## config.mk

```make
export PLATFORM = ihp-sg13g2
export DESIGN_NAME = ls_quad_access_flat
export DESIGN_NICKNAME = d
export VERILOG_FILES = /design/src/rtl/ls_quad_access_if.sv /design/src/rtl/ls_quad_access.sv /design/src/flat_wrapper.sv
export SDC_FILE = /design/constraint.sdc
export NUM_CORES = 1
export LEC_CHECK = 0
export BUFFER_PORTS_ARGS = -buffer_cell sg13g2_buf_2
export CAP_MARGIN = 20
export CORE_AREA = 20 20 280 283
export CTS_CLUSTER_DIAMETER = 100
export DETAILED_ROUTE_END_ITERATION = 8
export DIE_AREA = 0 0 300 303
export PLACE_DENSITY = 0.67
export SYNTH_ARGS = -nofsm -noshare
export SYNTH_HDL_FRONTEND = slang
export SYNTH_SLANG_ARGS = --single-unit
```

## constraint.sdc

```tcl
create_clock -name clk -period 10 [get_ports clk]
set_input_delay 2.5 -clock clk [delete_from_list [all_inputs] [get_ports clk]]
set_output_delay 2.5 -clock clk [all_outputs]
set_load 0.02 [all_outputs]
```

## src/rtl/ls_quad_access_if.sv

```systemverilog
// Core/local-store bundle for the quadword access unit: SPU request side plus
// the byte-wide memory port. The unit attaches through the slave modport.
interface ls_quad_access_if #(
  parameter int WIDTH = 32
);
  logic             req;
  logic             we;
  logic [WIDTH-1:0] addr;
  logic [127:0]     wdata;
  logic             busy;
  logic             done;
  logic [127:0]     rdata;
  logic [WIDTH-1:0] memdata;
  logic             memread;
  logic             memwrite;
  logic [WIDTH-1:0] mem_adr;
  logic [WIDTH-1:0] mem_writedata;

  modport slave (
    input  req, we, addr, wdata, memdata,
    output busy, done, rdata, memread, memwrite, mem_adr, mem_writedata
  );

  modport master (
    output req, we, addr, wdata, memdata,
    input  busy, done, rdata, memread, memwrite, mem_adr, mem_writedata
  );
endinterface

```

## src/rtl/ls_quad_access.sv

```systemverilog
// Quadword load/store sequencer: one 128-bit request becomes 16 big-endian
// byte accesses on the local-store port, with a busy/done handshake.
module ls_quad_access #(
  parameter int WIDTH   = 32,
  parameter int LS_BITS = 18
) (
  input  logic            clk,
  input  logic            reset,
  ls_quad_access_if.slave bus
);
  typedef enum logic [1:0] {IDLE = 2'd0, XFER = 2'd1, DONE = 2'd2} state_t;

  localparam logic [WIDTH-1:0] LS_MASK = WIDTH'((64'd1 << LS_BITS) - 64'd1);
  localparam logic [WIDTH-1:0] QW_MASK = {{(WIDTH-4){1'b1}}, 4'b0000};

  state_t           state_reg, state_next;
  logic [3:0]       cnt_reg;
  logic [WIDTH-1:0] base_reg;
  logic             we_reg;
  logic [127:0]     wdata_reg;
  logic [127:0]     rdata_reg;
  logic [119:0]     asm_bits;
  logic [7:0]       wlane [0:15];
  logic             xfer;
  logic             accept;
  logic             last;
  logic             unused_bits;

  assign xfer   = (state_reg == XFER);
  assign accept = (state_reg != XFER) && bus.req;
  assign last   = xfer && (cnt_reg == 4'd15);

  always_ff @(posedge clk or posedge reset) begin
    if (reset) state_reg <= IDLE;
    else       state_reg <= state_next;
  end

  always_comb begin
    state_next = state_reg;
    case (state_reg)
      IDLE, DONE: state_next = bus.req ? XFER : IDLE;
      XFER:       if (cnt_reg == 4'd15) state_next = DONE;
      default:    state_next = IDLE;
    endcase
  end

  always_ff @(posedge clk or posedge reset) begin
    if (reset) begin
      cnt_reg   <= 4'd0;
      base_reg  <= '0;
      we_reg    <= 1'b0;
      wdata_reg <= '0;
      rdata_reg <= '0;
    end else if (accept) begin
      base_reg  <= bus.addr & LS_MASK & QW_MASK;
      we_reg    <= bus.we;
      wdata_reg <= bus.wdata;
      cnt_reg   <= 4'd0;
    end else if (xfer) begin
      cnt_reg <= cnt_reg + 4'd1;
      // Final byte goes straight from the port into rdata with lanes 0..14.
      if (last && !we_reg) rdata_reg <= {asm_bits, bus.memdata[7:0]};
    end
  end

  // Assembly lanes 0..14; lane 0 is the lowest address, i.e. the MSB byte.
  generate
    for (genvar gi = 0; gi < 15; gi++) begin : g_lane
      logic [7:0] lane_reg;
      always_ff @(posedge clk or posedge reset) begin
        if (reset)
          lane_reg <= 8'd0;
        else if (xfer && !we_reg && cnt_reg == 4'(gi))
          lane_reg <= bus.memdata[7:0];
      end
      assign asm_bits[119-8*gi -: 8] = lane_reg;
    end

    for (genvar gi = 0; gi < 16; gi++) begin : g_wlane
      assign wlane[gi] = wdata_reg[127-8*gi -: 8];
    end
  endgenerate

  assign bus.busy          = xfer;
  assign bus.done          = (state_reg == DONE);
  assign bus.rdata         = rdata_reg;
  assign bus.memread       = xfer && !we_reg;
  assign bus.memwrite      = xfer && we_reg;
  // Base is quadword aligned, so OR-ing the counter in is the same as adding.
  assign bus.mem_adr       = xfer ? (base_reg | {{(WIDTH-4){1'b0}}, cnt_reg}) : '0;
  assign bus.mem_writedata = (xfer && we_reg) ? {{(WIDTH-8){1'b0}}, wlane[cnt_reg]} : '0;

  assign unused_bits = &{1'b0, bus.memdata[WIDTH-1:8]};
endmodule

```

## src/flat_wrapper.sv

```systemverilog
// flat-port wrapper written by rule: the top's interface ports become plain ports
module ls_quad_access_flat 
#(
  parameter int WIDTH   = 32,
  parameter int LS_BITS = 18
)
  (clk, reset, bus_req, bus_we, bus_addr, bus_wdata, bus_memdata, bus_busy, bus_done, bus_rdata, bus_memread, bus_memwrite, bus_mem_adr, bus_mem_writedata);
  ls_quad_access_if #(.WIDTH(WIDTH)) bus_i ();
  input  logic clk;
  input  logic reset;
  input wire logic [$bits(bus_i.req)-1:0] bus_req;
  input wire logic [$bits(bus_i.we)-1:0] bus_we;
  input wire logic [$bits(bus_i.addr)-1:0] bus_addr;
  input wire logic [$bits(bus_i.wdata)-1:0] bus_wdata;
  input wire logic [$bits(bus_i.memdata)-1:0] bus_memdata;
  output wire logic [$bits(bus_i.busy)-1:0] bus_busy;
  output wire logic [$bits(bus_i.done)-1:0] bus_done;
  output wire logic [$bits(bus_i.rdata)-1:0] bus_rdata;
  output wire logic [$bits(bus_i.memread)-1:0] bus_memread;
  output wire logic [$bits(bus_i.memwrite)-1:0] bus_memwrite;
  output wire logic [$bits(bus_i.mem_adr)-1:0] bus_mem_adr;
  output wire logic [$bits(bus_i.mem_writedata)-1:0] bus_mem_writedata;
  assign bus_i.req = bus_req;
  assign bus_i.we = bus_we;
  assign bus_i.addr = bus_addr;
  assign bus_i.wdata = bus_wdata;
  assign bus_i.memdata = bus_memdata;
  assign bus_busy = bus_i.busy;
  assign bus_done = bus_i.done;
  assign bus_rdata = bus_i.rdata;
  assign bus_memread = bus_i.memread;
  assign bus_memwrite = bus_i.memwrite;
  assign bus_mem_adr = bus_i.mem_adr;
  assign bus_mem_writedata = bus_i.mem_writedata;
  ls_quad_access #(.WIDTH(WIDTH), .LS_BITS(LS_BITS)) u_core (.clk(clk), .reset(reset), .bus(bus_i));
endmodule
```

==> impl_metrics.env, run 1 <==
export IMPL_dp_slack_ns=5.37
export IMPL_power_leakage_nw=2230
export IMPL_ctsHtreeMaxLevel=3
export IMPL_layout_min_cycle_time_ns=4.66
export IMPL_grt_max_degree=9
export IMPL_crit_fanout=8
export IMPL_syn_cell_area_mm2=0.0307
export IMPL_io_pins=392
export IMPL_fin_skew_ns=0.00856
export IMPL_drc=0
export IMPL_die_width_um=300
export IMPL_synthSimpleGateAreaFrac=0.0382
export IMPL_clkLatencyLatePin_ns=0.34
export IMPL_rsz0062_at_grt="no"
export IMPL_cts_hold_buffers=0
export IMPL_dr_pass1_iters=4
export IMPL_n_fill_cell=3319
export IMPL_nWellTaps=0
export IMPL_synth_cells=1129
export IMPL_cts_buffers=59
export IMPL_drv_slew=0
export IMPL_rows=68
export IMPL_ctsResizeCount=0
export IMPL_wl_per_cell_um=36.9
export IMPL_via_count=9532
export IMPL_hold_viol=0
export IMPL_grt_usage=0.0810
export IMPL_drive_above_1_share=0.246
export IMPL_final_core_util=0.540
export IMPL_power_mw=6.35
export IMPL_grt_metal2_usage=0.187
export IMPL_dieHeight_um=303
export IMPL_synth_comb_area_leader="multiplexers"
export IMPL_top_usage_layer="Metal2"
export IMPL_die_area_mm2=0.0909
export IMPL_final_cell_mix="mux2_1 (436), dfrbpq_1 (397), buf_2 (311)"
export IMPL_core_area_mm2=0.0667
export IMPL_cts_root_buf="buf_8"
export IMPL_final_common_cell="mux2_1"
export IMPL_gr_usage_metal4=0.000418
export IMPL_use_metal3=0.141
export IMPL_min_period_over_period=0.466
export IMPL_dp_hpwl_um=45500
export IMPL_clk_path_buf_depth=3
export IMPL_cts_sinks=397
export IMPL_cts_setup_buffers=0
export IMPL_synth_warnings=1
export IMPL_power_density_mw_per_mm2=176
export IMPL_cp_end_kind="primary output"
export IMPL_worstPathArrival_ns=2.16
export IMPL_muxShareOfSynthArea=0.270
export IMPL_worst_setup_path_type="flip-flop to primary output"
export IMPL_worst_ir_drop_vdd_mv=1.98
export IMPL_drv_fanout=0
export IMPL_nets=1753
export IMPL_crit_required_ns=7.50
export IMPL_grt_pass1_vias=10900
export IMPL_outcome="complete, no violations"
export IMPL_n_antenna_cell=0
export IMPL_gp_congestion=0.574
export IMPL_io_buffer_count=311
export IMPL_placed_cells=1496
export IMPL_hold_path_class="flip-flop to flip-flop"
export IMPL_routed_wl_um=57700
export IMPL_detail_route_antenna_nets=0
export IMPL_gr_total_overflow=0
export IMPL_start_kind="flip-flop"
export IMPL_area_delta_synth_final_pct=17.3
export IMPL_fmax_mhz=215
export IMPL_path_clk_slew_ns=0.03
export IMPL_stdcell_count=1563
export IMPL_setup_tns_ns=0
export IMPL_relSlewSlack=0.751
export IMPL_ys_seq_area_frac=0.633
export IMPL_ys_seq_elements=397
export IMPL_antenna_found_initial=0
export IMPL_start_util=0.460
export IMPL_via_per_inst=6.10
export IMPL_grt_pass1_wl_um=84800
export IMPL_worst_pin_slew_ns=0.624
export IMPL_dr_first_iter_drc_count=321
export IMPL_setup_viol=0
export IMPL_synth_xor_area_share=0.000472
export IMPL_layout_setup_ws_ns=5.34
export IMPL_synth_cell_types=31
export IMPL_maxCapViolations=0
export IMPL_synth_avg_cell_area_um2=27.2
export IMPL_synth_compound_area_frac=0.00531
export IMPL_cts_tree="built"
[stage by stage]
stage,cell area (um^2),hold slack [ns]
5_1_grt,36000,0.322
2_1_floorplan,31000,0.298
4_1_cts,36000,0.304
3_3_place_gp,33300,0.304
3_5_place_dp,33300,0.307
6_report,36000,0.312
[cells by family after synthesis]
family / count (synthesis)
xor+xnor: 1
flops: 397
mux: 446
compound gates: 15
other cells: 1
simple gates: 137
buf+inv: 132
[critical path, stage by stage (launching register included)]
cell      delay [ns]
dfrbpq_1        0.22
buf_1           0.28
buf_1           0.26
buf_1           0.25
mux2_1          0.16
nor2_1          0.04
nor3_1          0.30
a21o_1          0.21
buf_2           0.11
[final timing paths]
check	start	end	slack, ns	cells past startpoint
max in group asynchronous	reset	u_core.bus.rdata[21]	5.76	9
hold / removal	u_core.g_lane[10].lane_reg[2]	u_core.bus.rdata[42]	0.31	1
hold reg to reg	u_core.g_lane[10].lane_reg[2]	u_core.bus.rdata[42]	0.31	1
setup reg to reg	u_core.cnt_reg[0]	u_core.bus.rdata[12]	7.47	10
min in group asynchronous	reset	u_core.bus.rdata[93]	2.53	2
setup / recovery	u_core.cnt_reg[1]	bus_mem_writedata[3]	5.34	8
[cells in the mapped netlist]
cell type,instances,area share
a21oi_1,2,0.00059
nand2_2,1,0.00035
nand4_1,1,0.00035
a22oi_1,1,0.00035
inv_2,1,0.00024
nand3_1,8,0.0024
buf_8,4,0.0031
nor4_1,7,0.0025
inv_1,3,0.00053
nor3_1,7,0.0021
tielo,1,0.00024
and2_1,17,0.0050
buf_16,13,0.019
mux4_1,10,0.012
buf_4,10,0.0047
nor2_1,64,0.015
a21o_1,7,0.0029
nand2_1,16,0.0038
mux2_1,436,0.26
dfrbpq_1,397,0.63
inv_4,1,0.00035
nor2b_1,5,0.0015
o21ai_1,5,0.0015
nand3b_1,1,0.00041
nand2b_1,4,0.0012
buf_2,26,0.0077
or2_1,1,0.00030
buf_1,74,0.017
nor4_2,4,0.0028
or4_1,1,0.00047
xnor2_1,1,0.00047
[where the power goes]
part           internal, mW  switching (mW)
sequential             3.21           0.277
combinational         0.849           0.681
clock                 0.874           0.454
[final cells by class]
| cell class | count | area [um^2] | share of cell area |
|---|---|---|---|
| flip-flops and latches | 397 | 19400 | 0.540 |
| tie cells | 38 | 276 | 0.00765 |
| multi-input cells | 599 | 9640 | 0.268 |
| clock buffers | 65 | 2750 | 0.0764 |
| clock inverters | 2 | 12.7 | 0.000352 |
| inverters | 5 | 34.5 | 0.000956 |
| repair buffers | 457 | 3880 | 0.108 |
[metal layers]
metal	wire length (um)	up-vias
Metal5	0	-
Metal4	849	0
Metal3	27400	55
Metal2	29500	4406
Metal1	-	5071
No activity file was read; power rests on OpenSTA's default activity.
==> run 2: changes to the inputs <==
==> constraint.sdc (replaced) <==
create_clock -name clk -period 4.5 [get_ports clk]
set_input_delay 1.125 -clock clk [delete_from_list [all_inputs] [get_ports clk]]
set_output_delay 1.125 -clock clk [all_outputs]
set_load 0.02 [all_outputs]
==> run 2 against run 1 <==
  * Die area is the same
  * Combinational power is 120% higher
  * Critical endpoint is now bus_mem_writedata[7]
  * Clock skew is 0.00089 ns higher
  * Via count shrank 0.49%
  * Highest routed layer unchanged
  * Critical path depth did not move
==> impl_metrics.env, run 2 (synthesized netlist as in run 1, its figures left out) <==
export IMPL_io_buffer_count=311
export IMPL_start_util=0.460
export IMPL_via_per_inst=6.08
export IMPL_area_delta_synth_final_pct=17.3
export IMPL_relSlewSlack=0.777
export IMPL_placed_cells=1495
export IMPL_route_metal4_wl_um=503
export IMPL_dr_first_iter_drc_count=290
export IMPL_drv_fanout=0
export IMPL_final_cell_mix="mux2_1 (436), dfrbpq_1 (397), buf_2 (311)"
export IMPL_hold_path_class="flip-flop to flip-flop"
export IMPL_grt_usage=0.0813
export IMPL_die_width_um=300
export IMPL_antenna_found_initial=0
export IMPL_maxCapViolations=0
export IMPL_gp_congestion=0.576
export IMPL_outcome="complete, no violations"
export IMPL_setup_tns_ns=0
export IMPL_wl_metal2_um=30000
export IMPL_hold_viol=0
export IMPL_power_density_mw_per_mm2=392
export IMPL_clk_path_buf_depth=3
export IMPL_multi_input_area_mm2=0.00964
export IMPL_layout_min_cycle_time_ns=3.09
export IMPL_ctsResizeCount=0
export IMPL_stdcell_count=1561
export IMPL_clkLatencyLatePin_ns=0.34
export IMPL_cts_hold_buffers=0
export IMPL_ctsHtreeMaxLevel=3
export IMPL_drc=0
export IMPL_dp_hpwl_um=45600
export IMPL_setup_viol=0
export IMPL_cts_tree="built"
export IMPL_dr_pass1_iters=4
export IMPL_core_area_mm2=0.0667
export IMPL_via_count=9485
export IMPL_path_clk_slew_ns=0.03
export IMPL_placed_area_mm2=0.0333
export IMPL_worst_setup_path_type="flip-flop to primary output"
export IMPL_grt_max_degree=9
export IMPL_cts_sinks=397
export IMPL_whs_path_depth=1
export IMPL_ff_latch_area_mm2=0.0194
export IMPL_drive_above_1_share=0.247
export IMPL_worst_ir_drop_vdd_mv=4.54
export IMPL_n_fill_cell=3332
export IMPL_worstRegToRegCells=8
export IMPL_nWellTaps=0
export IMPL_cts_buffers=59
export IMPL_die_area_mm2=0.0909
export IMPL_nets=1752
export IMPL_grt_pass1_vias=10900
export IMPL_cp_end_kind="primary output"
export IMPL_crit_required_ns=3.38
export IMPL_routed_wl_um=57600
export IMPL_cts_setup_buffers=0
export IMPL_n_antenna_cell=0
export IMPL_cts_root_buf="buf_8"
export IMPL_io_pins=392
export IMPL_final_core_util=0.540
export IMPL_drv_slew=0
export IMPL_power_mw=14.1
export IMPL_dieHeight_um=303
export IMPL_wl_per_cell_um=36.9
export IMPL_final_common_cell="mux2_1"
export IMPL_start_kind="flip-flop"
export IMPL_detail_route_antenna_nets=0
export IMPL_fin_area_mm2=0.0361
export IMPL_power_leakage_nw=2220
export IMPL_rows=68
export IMPL_worstPathArrival_ns=1.97
export IMPL_min_period_over_period=0.687
export IMPL_fmax_mhz=324
export IMPL_grt_pass1_wl_um=84700
export IMPL_fin_skew_ns=0.00945
export IMPL_worst_pin_slew_ns=0.558
export IMPL_gr_total_overflow=0
export IMPL_rsz0062_at_grt="no"
export IMPL_crit_fanout=8
export IMPL_wl_metal3_um=27100
==> run 2: cell count changes in the layout (fill, tap and decap cells not counted) <==
cell   before  now
buf_1     146  144
buf_8       9   10
inv_4       1    2
inv_2       2    1
inv_1       4    2
buf_4       0    1
==> run 2: where the power goes <==
group	internal, mW	switching (mW)	total, mW
logic	1.89	1.51	3.40
clock network	1.96	1.00	2.96
registers	7.14	0.623	7.77
==> run 2: final timing paths <==
kind,from,slack (ns),endpoint
min reg2reg,u_core.bus.rdata[26],0.31,u_core.bus.rdata[26]
max,u_core.cnt_reg[1],1.41,bus_mem_writedata[7]
max in group asynchronous,reset,2.27,u_core.bus.rdata[106]
min,u_core.bus.rdata[26],0.31,u_core.bus.rdata[26]
max reg2reg,u_core.cnt_reg[1],2.10,u_core.bus.rdata[20]
min in group asynchronous,reset,1.19,u_core.bus.rdata[123]
==> run 2: layout make-up <==
class / count / area share
flip-flops and latches: 397 / 0.539
multi-input cells: 599 / 0.267
repair buffers: 456 / 0.108
clock buffers: 66 / 0.0770
tie cells: 38 / 0.00765
inverters: 5 / 0.00111
==> run 2: worst max-delay path, cell delays in order (launching register included) <==
cell      delay [ns]
dfrbpq_1        0.23
buf_1           0.27
buf_1           0.22
buf_1           0.28
mux2_1          0.17
nor2_1          0.03
nor3_1          0.16
a21o_1          0.16
buf_2           0.10
==> run 2: per-stage QoR <==
stage	hold WS, ns	setup WS (ns)
2_1_floorplan	0.298	1.45
3_3_place_gp	0.302	1.79
3_5_place_dp	0.306	1.75
4_1_cts	0.312	1.37
5_1_grt	0.321	1.27
6_report	0.312	1.41
==> run 2: layer usage <==
metal / track usage / vias up / part of all wire
Metal1: - / 5070 / -
Metal2: 0.190 / 4359 / 0.52
Metal3: 0.139 / 56 / 0.47
Metal4: 0 / 0 / 0.0087
Metal5: 0 / - / 0
